## src/rtl/spi_reg_slave.sv

```systemverilog
// SPI mode-3 register slave: 15 read/write byte registers plus a read-only ID byte.
// All SPI pins are oversampled on aclk; frames are one command byte then one data byte.
module spi_reg_slave #(
  parameter logic [7:0] ID_VALUE  = 8'hA5,
  parameter logic [7:0] RST_VALUE = 8'h00
) (
  input  logic         aclk,
  input  logic         aresetn,
  input  logic         spi_cs,
  input  logic         spi_sclk,
  input  logic         spi_mosi,
  output logic         spi_miso,
  output logic         spi_miso_oe,
  output logic [119:0] reg_out,
  output logic         wr_strb,
  output logic [3:0]   wr_addr,
  output logic [7:0]   wr_data
);

  localparam int unsigned NREG = 15;
  localparam logic [3:0]  ID_ADDR = 4'hF;

  localparam logic [2:0] IDLE  = 3'd0;
  localparam logic [2:0] CMD   = 3'd1;
  localparam logic [2:0] WDATA = 3'd2;
  localparam logic [2:0] RDATA = 3'd3;
  localparam logic [2:0] DONE  = 3'd4;

  logic       cs_s1, cs_q, cs_d;
  logic       sclk_s1, sclk_q, sclk_d;
  logic       mosi_s1, mosi_q;
  logic [1:0] settle;
  logic       armed;

  logic [2:0] state, state_nxt;
  logic [3:0] bit_cnt;
  logic [7:0] shift_reg;
  logic [7:0] miso_sr;
  logic       skip_fall;
  logic [3:0] cmd_addr;

  logic       cs_fall, cs_rise, rise, fall;
  logic       in_frame, last_cmd_bit, last_data_bit, preload, commit;
  logic [3:0] addr_in;
  logic [7:0] rx_byte;
  logic [7:0] rd_byte;

  // Pin synchronizers, idle-high, plus a delayed copy of sclk and cs for edge detection
  always_ff @(posedge aclk) begin
    if (!aresetn) begin
      cs_s1   <= 1'b1;
      cs_q    <= 1'b1;
      cs_d    <= 1'b1;
      sclk_s1 <= 1'b1;
      sclk_q  <= 1'b1;
      sclk_d  <= 1'b1;
      mosi_s1 <= 1'b1;
      mosi_q  <= 1'b1;
    end else begin
      cs_s1   <= spi_cs;
      cs_q    <= cs_s1;
      cs_d    <= cs_q;
      sclk_s1 <= spi_sclk;
      sclk_q  <= sclk_s1;
      sclk_d  <= sclk_q;
      mosi_s1 <= spi_mosi;
      mosi_q  <= mosi_s1;
    end
  end

  // After reset the synchronizers hold a fake idle level; only arm once real CS-high is seen
  always_ff @(posedge aclk) begin
    if (!aresetn) begin
      settle <= 2'd0;
      armed  <= 1'b0;
    end else begin
      if (settle != 2'd3) settle <= settle + 2'd1;
      if (settle == 2'd3 && cs_q) armed <= 1'b1;
    end
  end

  assign cs_fall       = armed && cs_d && !cs_q;
  assign cs_rise       = !cs_d && cs_q;
  assign rise          = !cs_q && sclk_q && !sclk_d;
  assign fall          = !cs_q && !sclk_q && sclk_d;
  assign in_frame      = (state == CMD) || (state == WDATA) || (state == RDATA);
  assign last_cmd_bit  = (state == CMD) && rise && (bit_cnt == 4'd7);
  assign last_data_bit = ((state == WDATA) || (state == RDATA)) && rise && (bit_cnt == 4'd15);
  assign preload       = last_cmd_bit && shift_reg[6];
  assign commit        = (state == WDATA) && last_data_bit && (cmd_addr != ID_ADDR);
  assign addr_in       = {shift_reg[2:0], mosi_q};
  assign rx_byte       = {shift_reg[6:0], mosi_q};

  // Read mux for the preload, addressed by the command byte as it completes
  always_comb begin
    rd_byte = ID_VALUE;
    for (int unsigned i = 0; i < NREG; i++) begin
      if (addr_in == 4'(i)) rd_byte = reg_out[8*i +: 8];
    end
  end

  always_ff @(posedge aclk) begin
    if (!aresetn) state <= IDLE;
    else          state <= state_nxt;
  end

  always_comb begin
    state_nxt = state;
    case (state)
      IDLE:          if (cs_fall) state_nxt = CMD;
      CMD:           if (last_cmd_bit) state_nxt = shift_reg[6] ? RDATA : WDATA;
      WDATA, RDATA:  if (last_data_bit) state_nxt = DONE;
      DONE:          state_nxt = DONE;
      default:       state_nxt = IDLE;
    endcase
    if (cs_rise) state_nxt = IDLE;
  end

  // Frame datapath: bit counter, receive shift, register writes and MISO shift
  always_ff @(posedge aclk) begin
    if (!aresetn) begin
      bit_cnt     <= 4'd0;
      shift_reg   <= 8'd0;
      miso_sr     <= 8'd0;
      skip_fall   <= 1'b0;
      cmd_addr    <= 4'd0;
      reg_out     <= {NREG{RST_VALUE}};
      wr_strb     <= 1'b0;
      wr_addr     <= 4'd0;
      wr_data     <= 8'd0;
      spi_miso    <= 1'b1;
      spi_miso_oe <= 1'b0;
    end else begin
      wr_strb     <= 1'b0;
      spi_miso_oe <= !cs_q;

      if (state == IDLE && cs_fall) begin
        bit_cnt   <= 4'd0;
        shift_reg <= 8'd0;
        miso_sr   <= 8'd0;
        skip_fall <= 1'b0;
        cmd_addr  <= 4'd0;
      end else if (in_frame && rise) begin
        bit_cnt   <= bit_cnt + 4'd1;
        shift_reg <= rx_byte;
      end

      if (last_cmd_bit) cmd_addr <= addr_in;

      if (commit) begin
        wr_strb <= 1'b1;
        wr_addr <= cmd_addr;
        wr_data <= rx_byte;
        for (int unsigned i = 0; i < NREG; i++) begin
          if (cmd_addr == 4'(i)) reg_out[8*i +: 8] <= rx_byte;
        end
      end

      // The first fall after preload keeps bit 7 so the master's first data rise sees it
      if (preload) begin
        miso_sr   <= rd_byte;
        spi_miso  <= rd_byte[7];
        skip_fall <= 1'b1;
      end else if (state_nxt != RDATA) begin
        spi_miso <= 1'b1;
      end else if (fall) begin
        if (skip_fall) begin
          skip_fall <= 1'b0;
        end else begin
          miso_sr  <= {miso_sr[6:0], 1'b0};
          spi_miso <= miso_sr[6];
        end
      end
    end
  end

endmodule

```

## config.mk

```make
export PLATFORM = asap7
export DESIGN_NAME = spi_reg_slave
export DESIGN_NICKNAME = d
export VERILOG_FILES = /design/src/rtl/spi_reg_slave.sv
export SDC_FILE = /design/constraint.sdc
export NUM_CORES = 1
export LEC_CHECK = 0
export ABC_CLOCK_PERIOD_IN_PS = 500
export BUFFER_PORTS_ARGS = -buffer_cell BUFx2_ASAP7_75t_R
export CAP_MARGIN = 20
export CELL_PAD_IN_SITES_DETAIL_PLACEMENT = 0
export CELL_PAD_IN_SITES_GLOBAL_PLACEMENT = 1
export CORE_MARGIN = 1.2
export CORE_UTILIZATION = 49
export CORNER = BC
export CTS_CLUSTER_SIZE = 8
export DETAILED_ROUTE_END_ITERATION = 8
export GPL_ROUTABILITY_DRIVEN = 0
export PLACE_DENSITY_LB_ADDON = 0.08
export SYNTH_ARGS = -nofsm -noshare
export SYNTH_HDL_FRONTEND = slang
export SYNTH_SLANG_ARGS = --single-unit
```

## constraint.sdc

```tcl
# times in ps, capacitances in fF
create_clock -name aclk -period 500 [get_ports aclk]
set_input_delay 100 -clock aclk [delete_from_list [all_inputs] [get_ports aclk]]
set_output_delay 100 -clock aclk [all_outputs]
set_load 0.5 [all_outputs]
```

Yosys cells after proc, flatten, opt, wreduce, memory -nomap -nowiden

Cells that the tools add are included.

Reduce and logical (&&, ||, !) cells: 47
Add/subtract/negate cells: 2
Equal/unequal tests: 39
Bitwise logic cells: 1
Muxes and demuxes: 38

Operator list:

| cell                                                            | count |
|---|---|
| 8-bit 2-to-1 mux                                                | 20 |
| 4-bit == test, second input constant                            | 15 |
| 4-bit by 3-bit == test with 1-bit output, second input constant | 9 |
| 2-bit AND reduction                                             | 16 |
| 1-bit logical AND                                               | 17 |
| 4-bit by 2-bit == test with 1-bit output, second input constant | 4 |
| 3-bit 2-to-1 mux                                                | 4 |
| 3-bit one-hot mux with 4 select lines                           | 1 |
| 1-bit 2-to-1 mux                                                | 11 |
| 4-bit by 1-bit == test with 1-bit output, second input constant | 2 |
| 4-bit logical NOT                                               | 2 |
| 4-bit 2-to-1 mux                                                | 2 |
| 3-bit by 2-bit == test with 1-bit output, second input constant | 2 |
| 4-bit by 1-bit adder with 4-bit output, second input constant   | 1 |
| 1-bit logical NOT                                               | 4 |
| 4-bit != test, second input constant                            | 1 |
| 2-bit OR reduction                                              | 2 |
| 3-bit by 1-bit == test with 1-bit output, second input constant | 1 |
| 3-bit == test, second input constant                            | 1 |
| 3-bit logical NOT                                               | 1 |
| 1-bit logical OR                                                | 3 |
| 3-bit by 1-bit != test with 1-bit output, second input constant | 1 |
| 3-bit by 2-bit != test with 1-bit output, second input constant | 1 |
| 3-bit nonzero test                                              | 1 |
| other kinds (5)                                                 | 5 |

Word-level logic and storage cells: 163
Register bits after elaboration: 173
Input bits: 5

Longest topological paths before layout

Gate-level depths: netlist of run 1.

Depth in word-level cells: 17
Mapped depth: 11
Mapped depth without buffers: 7

Least setup slack after synthesis of run 1

No wires, ideal clock.

Path type: reg2reg
Start point: register bit_cnt[0]
End point: register reg_out[25]
Library setup time: 15.2 ps
Data arrival time: 230.8 ps
Clock period less this slack: 246.0 ps
Cell stages (with the launch flop): 12
Setup slack: 254.0 ps
Cells stage by stage: DFFHQNx1 > BUFx6f > NOR2x2 > AND5x2 > AND3x4 > NAND3x2 > BUFx6f > BUFx12f > OR4x1 > BUFx6f > NAND2x1 > OA211x2

Word-level cells in the longest chain between the ends: 5

Ends and longest elaborated chain:

| element                        | RTL line | RTL |
|---|---|---|
| start: declaration             | 36       | `logic [3:0] bit_cnt;` |
| start signal: assignment       | 144      | `bit_cnt <= bit_cnt + 4'd1;` |
| 4-bit == test                  | 88       | `assign last_data_bit = ((state == WDATA) \|\| (state == RDATA)) && rise && (bit_cnt == 4'd15);` |
| 1-bit logical AND              | 88       |  |
| 1-bit logical AND (2 in a row) | 90       | `assign commit = (state == WDATA) && last_data_bit && (cmd_addr != ID_ADDR);` |
| 2-bit AND reduction (no line)  | --       |  |
| end signal: assignment         | 127      | `reg_out <= {NREG{RST_VALUE}};` |
| end signal: indexed assignment | 155      | `if (cmd_addr == 4'(i)) reg_out[8*i +: 8] <= rx_byte;` |
| end: declaration               | 14       | `output logic [119:0] reg_out,` |

No other way between the ends.
A chain may end at the register's enable or synchronous reset.

Worst setup path in the final report of run 1

Start point: register mosi_q
End point: register miso_sr[5]

Word-level cells in the longest chain between the ends: 17
Elaborated cells between the ends (all ways): 31

Ends and longest elaborated chain:

| element                        | RTL line | RTL |
|---|---|---|
| start: declaration             | 31       | `logic mosi_s1, mosi_q;` |
| start signal: assignment       | 67       | `mosi_q <= mosi_s1;` |
| 4-bit logical NOT              | 98       | `if (addr_in == 4'(i)) rd_byte = reg_out[8*i +: 8];` |
| 8-bit 2-to-1 mux (14 in a row) | 98       |  |
| 8-bit 2-to-1 mux (*)           | 98       |  |
| 8-bit 2-to-1 mux (*)           | 160      | `if (preload) begin` |
| end signal: assignment         | 161      | `miso_sr <= rd_byte;` |
| end signal: assignment         | 170      | `miso_sr <= {miso_sr[6:0], 1'b0};` |
| end: declaration               | 38       | `logic [7:0] miso_sr;` |

Mark *: on every way between the ends. The rest lies on a longest branch, timed or not.

==> results of run 1 <==
-- power by group through the flow --
stage | sequential (uW) | clock, uW | combinational, uW
6_report | 521 | 471 | 20.6
5_1_grt | 521 | 488 | 21.6
4_1_cts | 522 | 471 | 20.6
3_5_place_dp | 539 | 0 | 20.6
3_3_place_gp | 539 | 0 | 20.5
2_1_floorplan | 539 | 0 | 19.0
-- cell families after synthesis --
kind of cell	share of synthesized area (%)
AOI/OAI and AO/OA	25.3
xor gates and xnor gates	0.258
buffers and inverters	12.0
DFF	40.3
and+or+nand+nor	22.2
-- area by class of cell --
| type | instances | area share [%] |
|---|---|---|
| Tap cell | 116 | 2.48 |
| Sequential cell | 172 | 36.7 |
| Clock inverter | 11 | 1.30 |
| Clock buffer | 21 | 2.98 |
| Timing Repair Buffer | 146 | 7.91 |
| Inverter | 159 | 5.09 |
| Multi-Input combinational cell | 581 | 43.5 |
-- worst paths after layout --
path	start	end	slack [ps]	depth (start not counted)
setup / recovery	mosi_q$_SDFF_PN1_	miso_sr[5]$_SDFF_PN0_	191	9
hold / removal	cs_s1$_SDFF_PN1_	cs_q$_SDFF_PN1_	28	1
setup reg to reg	mosi_q$_SDFF_PN1_	miso_sr[5]$_SDFF_PN0_	191	9
hold reg to reg	cs_s1$_SDFF_PN1_	cs_q$_SDFF_PN1_	28	1
-- layer usage --
layer	global-route usage, %	wire length, um	vias to the layer above
M2	27.9	1330	5105
M1	-	-	3545
M6	0	0	0
M4	3.32	290	105
M3	21.6	1520	648
M5	2.24	83	0
M7	0	0	-
-- layout by cell type, fill, tap and decap left out, drive strengths merged, types with 10 or more instances in the layout --
master,n
AO221,11
DFFHQN,172
OA21,26
AO32,17
OA211,150
BUF,167
OR3,32
OR4,14
NOR2,16
AOI21,10
OR2,11
AO21,42
NAND2,163
AND3,20
INV,167
AND2,29
-- through the flow --
step           util, %  area [um^2]  total power (uW)  std cells
6_report          55.0          137              1010       1206
5_1_grt           55.0          137              1030       1206
4_1_cts           55.0          137              1010       1206
3_5_place_dp      52.6          131               560       1174
3_3_place_gp      52.6          131               560       1174
2_1_floorplan        -          125               558        998
==> impl_metrics.py, run 1 <==
metrics = {
    "pwr": {
        "seqPwrFrac_pct": 51.4,
        "swShare_pct": 24.0,
        "pwr_density_cell_nw_per_um2": 7410,
        "power.switching_uw": 244,
        "leakagePower_uw": 0.0939,
        "clkPwrFrac_pct": 46.5,
        "p_comb_share_pct": 2.0,
        "cellInternalPower_uw": 769,
        "ir_worst_vdd_uv": 3990,
    },
    "drt": {
        "drc": 0,
        "antenna_left": 0,
        "drt-initial-drc-count": 280,
        "via_per_inst": 7.80,
        "vias": 9403,
        "wl_mm": 3.23,
        "drt_first_pass_iters": 6,
        "routedWlPerCell_um": 2.68,
    },
    "global_routing": {
        "grt_max_degree": 92,
        "overflow": 0,
        "grt_pass1_wl_mm": 4.80,
        "gr-usage-all-layers_pct": 11.3,
        "grt_pass1_vias": 8189,
    },
    "worst_setup_path": {
        "cpPeakStageDelay_ps": 43,
        "crit_type": "reg -> reg",
        "cpMostUsedCell": "BUFx3",
        "cp-end-kind": "flop",
        "crit_family": "buffers and inverters",
        "arrival_ps": 360,
        "required_ps": 551,
        "path_cells": "BUFx3 -> INVx1 -> BUFx3 -> AND2x2 -> AO22x1 -> AO32x1 -> OR3x1 -> AO221x1 -> AOI21x1",
        "cp_num_buf_inv": 3,
        "critPathMaxFanout": 39,
        "slowest_stage": "INVx1",
        "start_kind": "flop",
    },
    "timing": {
        "rsz0062_at_grt": "false",
        "relSlewSlack_pct": 41.2,
        "fin_skew_ps": 5.96,
        "finalMaxSlewViolations": 0,
        "fin_tns_setup_ps": 0,
        "holdWs_ps": 27.9,
        "finalHoldViolCount": 0,
        "max_freq_mhz": 3240,
        "setup_viol": 0,
        "fin_crit_sh_pct": 61.8,
        "fin_crit_ps": 309,
        "worst_slew_pin_slew_ps": 188,
        "setup_ws_ps": 191,
    },
    "finish": {
        "top_regs": "reg_out x120, wr_data x8",
        "antenna_cells": 0,
        "drive_gt1_share_pct": 37.3,
        "regMostFlops": "reg_out",
        "largest_register_ffs": 120,
        "area_growth_pct": 9.69,
        "multi_input_area_um2": 59.5,
        "fillCellCount": 1403,
        "final-seq-area_um2": 50.2,
        "final_nets": 1082,
    },
    "synth": {
        "synth.avg_cell_area_um2": 0.125,
        "synth-async-reset-ratio_pct": 0,
        "synth-warning-count": 1,
        "synth-seq-cells": 172,
        "yosysMostFrequentCell": "DFFHQNx1",
        "yosysSeqAreaShare_pct": 40.3,
        "synth.area.top_cells": "DFFHQNx1 (40%), OA211x2 (14%), NAND2x1 (11%)",
        "synth_area_um2": 125,
        "synth_cells": 998,
        "synth_flop_cell": "DFFHQNx1",
        "synth_top_area_share_pct": 40.3,
        "synth_cell_types": 38,
        "syn_nets": 1003,
        "synth_common_cells": "DFFHQNx1 (172), NAND2x1 (163), INVx1 (159)",
        "synth_top_cell_by_area": "DFFHQNx1",
    },
    "die": {
        "num_rows": 58,
        "core_um2": 249,
        "io_pins": 140,
        "initial_core_util_pct": 50.1,
        "die_h_um": 18.3,
        "die_x_um": 18.3,
        "die_area_um2": 336,
    },
    "placed_design": {
        "dpl.hpwl_mm": 2.25,
        "port-buffer-count": 139,
        "pre_cts_slack_ps": 197,
    },
    "clock_tree": {
        "cts-resized-gates": 0,
        "cts_made_buffers": 17,
        "clock_latency_ps": 66,
        "cts_tree": "done",
        "cts_setup_buffers": 0,
        "hold_buffers": 0,
        "clkSlewWorstSetupHoldPaths_ps": 14,
        "cts.sink_count": 172,
        "cts-root-buf": "BUFx4",
        "cts_max_level": 4,
        "clock_path_buffers": 2,
    },
    "job": {
        "drv_cap": 0,
    },
    "status": {
        "status": "complete, no violations",
    },
    "worst_hold_path": {
        "hold_path_class": "reg -> reg",
    },
}
(Power assumes the default switching activity.)
==> run 2: changes to the inputs <==
--- a/config.mk
+++ b/config.mk
@@ -5,13 +5,13 @@
 export SDC_FILE = /design/constraint.sdc
 export NUM_CORES = 1
 export LEC_CHECK = 0
-export ABC_CLOCK_PERIOD_IN_PS = 500
+export ABC_CLOCK_PERIOD_IN_PS = 250
 export BUFFER_PORTS_ARGS = -buffer_cell BUFx2_ASAP7_75t_R
 export CAP_MARGIN = 20
 export CELL_PAD_IN_SITES_DETAIL_PLACEMENT = 0
 export CELL_PAD_IN_SITES_GLOBAL_PLACEMENT = 1
 export CORE_MARGIN = 1.2
-export CORE_UTILIZATION = 49
+export CORE_UTILIZATION = 41
 export CORNER = BC
 export CTS_CLUSTER_SIZE = 8
 export DETAILED_ROUTE_END_ITERATION = 8
==> constraint.sdc (replaced) <==
# times in ps, capacitances in fF
create_clock -name aclk -period 250 [get_ports aclk]
set_input_delay 50 -clock aclk [delete_from_list [all_inputs] [get_ports aclk]]
set_output_delay 50 -clock aclk [all_outputs]
set_load 0.5 [all_outputs]
==> run 2 against run 1 <==
  * Cell count is 4.7% higher
  * Via count is 2.3% higher
  * Critical path depth is 1 lower
  * Setup slack worse by 180 ps
  * Global-route usage is 1.0 points lower
==> impl_metrics.py, run 2 (same netlist as run 1, synthesis figures left out) <==
metrics = {
    "status": {
        "status": "complete, no violations",
    },
    "finish": {
        "layout_commonest_cell": "DFFHQNx1",
        "final_nets": 1129,
        "regMostFlops": "reg_out",
        "largest_register_ffs": 120,
        "area_growth_pct": 15.3,
        "top_regs": "reg_out x120, wr_data x8",
        "drive_gt1_share_pct": 40.1,
        "final_cell_mix": "DFFHQNx1 (172), NAND2x1 (163), INVx1 (159), OA211x2 (150), BUFx2 (142)",
        "antenna_cells": 0,
    },
    "drt": {
        "routedWlPerCell_um": 2.70,
        "wl_mm": 3.41,
        "drc": 0,
        "drt-initial-drc-count": 236,
        "drt_first_pass_iters": 4,
        "antenna_left": 0,
        "vias": 9615,
        "via_per_inst": 7.61,
    },
    "worst_setup_path": {
        "arrival_ps": 297,
        "startpoint": "bit_cnt[1]$_SDFFE_PP0P_",
        "crit_end": "reg_out[55]$_SDFFE_PN0P_",
        "timing.rr.start": "bit_cnt[1]$_SDFFE_PP0P_",
        "required_ps": 305,
        "r2r_setup_slack_ps": 8,
        "rr_worst_depth": 8,
        "reg2reg_to": "reg_out[55]$_SDFFE_PN0P_",
        "crit_type": "reg -> reg",
        "critPathMaxFanout": 22,
        "start_kind": "flop",
        "cp-end-kind": "flop",
    },
    "timing": {
        "finalMaxSlewViolations": 0,
        "fin_crit_sh_pct": 96.9,
        "max_freq_mhz": 4130,
        "setup_viol": 0,
        "fin_skew_ps": 6.33,
        "worst_slew_pin_slew_ps": 124,
        "fin_crit_ps": 242,
        "rsz0062_at_grt": "false",
        "relSlewSlack_pct": 61.4,
        "finalHoldViolCount": 0,
        "setup_ws_ps": 7.82,
        "fin_tns_setup_ps": 0,
    },
    "clock_tree": {
        "clock_path_buffers": 2,
        "clkSlewWorstSetupHoldPaths_ps": 15,
        "cts.sink_count": 172,
        "clock_latency_ps": 65,
        "cts_max_level": 4,
        "cts_setup_buffers": 0,
        "cts-root-buf": "BUFx4",
        "cts_tree": "done",
        "cts_made_buffers": 17,
    },
    "placed_design": {
        "dpl.hpwl_mm": 2.45,
        "port-buffer-count": 139,
        "pre_cts_slack_ps": 1.09,
    },
    "die": {
        "core_um2": 295,
        "die_area_um2": 393,
        "initial_core_util_pct": 42.2,
        "die_h_um": 19.8,
        "io_pins": 140,
        "die_x_um": 19.8,
        "num_rows": 63,
    },
    "job": {
        "drv_cap": 0,
    },
    "pwr": {
        "leakagePower_uw": 0.104,
        "ir_worst_vdd_uv": 4680,
        "pwr_density_cell_nw_per_um2": 15100,
        "finalPower_uw": 2170,
    },
    "global_routing": {
        "overflow": 0,
        "grt_pass1_wl_mm": 4.92,
        "grt_pass1_vias": 8433,
        "grt_max_degree": 64,
        "gr-usage-all-layers_pct": 10.2,
    },
    "worst_hold_path": {
        "hold_path_class": "in -> reg",
    },
}
run 2: cell count changes in the layout (fill, tap and decap cells not counted), sizes merged:
cell / delta
CKINVDC: +3
INV: -4
BUF: +48
run 2: through the flow:
stage          instance area [um^2]  hold slack [ps]  std cells  utilization [%]
3_5_place_dp                    136             30.9       1228             46.1
4_1_cts                         144             8.96       1263             48.7
3_3_place_gp                    136             30.7       1228             46.1
2_1_floorplan                   125             30.4        998                -
6_report                        144             10.9       1263             48.7
5_1_grt                         144             7.28       1263             48.7
run 2: how the worst min path moves through the flow:
stage	from	cells after the start	endpoint
2_1_floorplan	cs_s1$_SDFF_PN1_	1	cs_q$_SDFF_PN1_
3_3_place_gp	cs_s1$_SDFF_PN1_	1	cs_q$_SDFF_PN1_
3_5_place_dp	cs_s1$_SDFF_PN1_	1	cs_q$_SDFF_PN1_
4_1_cts	spi_sclk	3	sclk_s1$_SDFF_PN1_
5_1_grt	spi_sclk	3	sclk_s1$_SDFF_PN1_
6_report	spi_sclk	3	sclk_s1$_SDFF_PN1_
run 2: critical path: stages (launching register included):
cell	delay (ps)
DFFHQNx1	50
NOR2x2	10
AND5x2	33
AND3x4	24
NAND3x2	23
OR3x1	32
BUFx6f	17
NAND2x1	11
OA211x2	20
run 2: final cells by class:
| class | instances | area, um^2 |
|---|---|---|
| timing repair buffer | 193 | 16.0 |
| fill | 1617 | 151 |
| tap | 126 | 3.67 |
| clock inverter | 10 | 2.42 |
| sequential | 172 | 50.2 |
| inverter | 159 | 6.95 |
| multi-input combinational | 581 | 59.5 |
| clock buffer | 22 | 4.94 |
run 2: timing repair:
item | in CTS | in global routing
hold buffers | 3 | 0
endpoints found under the setup margin | 0 | 14
resized for setup | 0 | 2
hold endpoints to repair | 3 | 0
run 2: where the power goes:
group	leakage, uW	internal (uW)	total [uW]	switching, uW
clock network	0.00583	602	1080	478
registers	0.0281	1040	1040	3.10
logic	0.0699	16.0	46.1	30.0
total	0.104	1660	2170	511
run 2: layer usage:
metal  share of wire (%)  track usage, %  routed length [um]
M4                   7.4            3.13                 253
M2                    42            24.5                1440
M7                     0               0                   0
M5                   2.6            1.84                  89
M3                    48            20.4                1620
M6                     0               0                   0
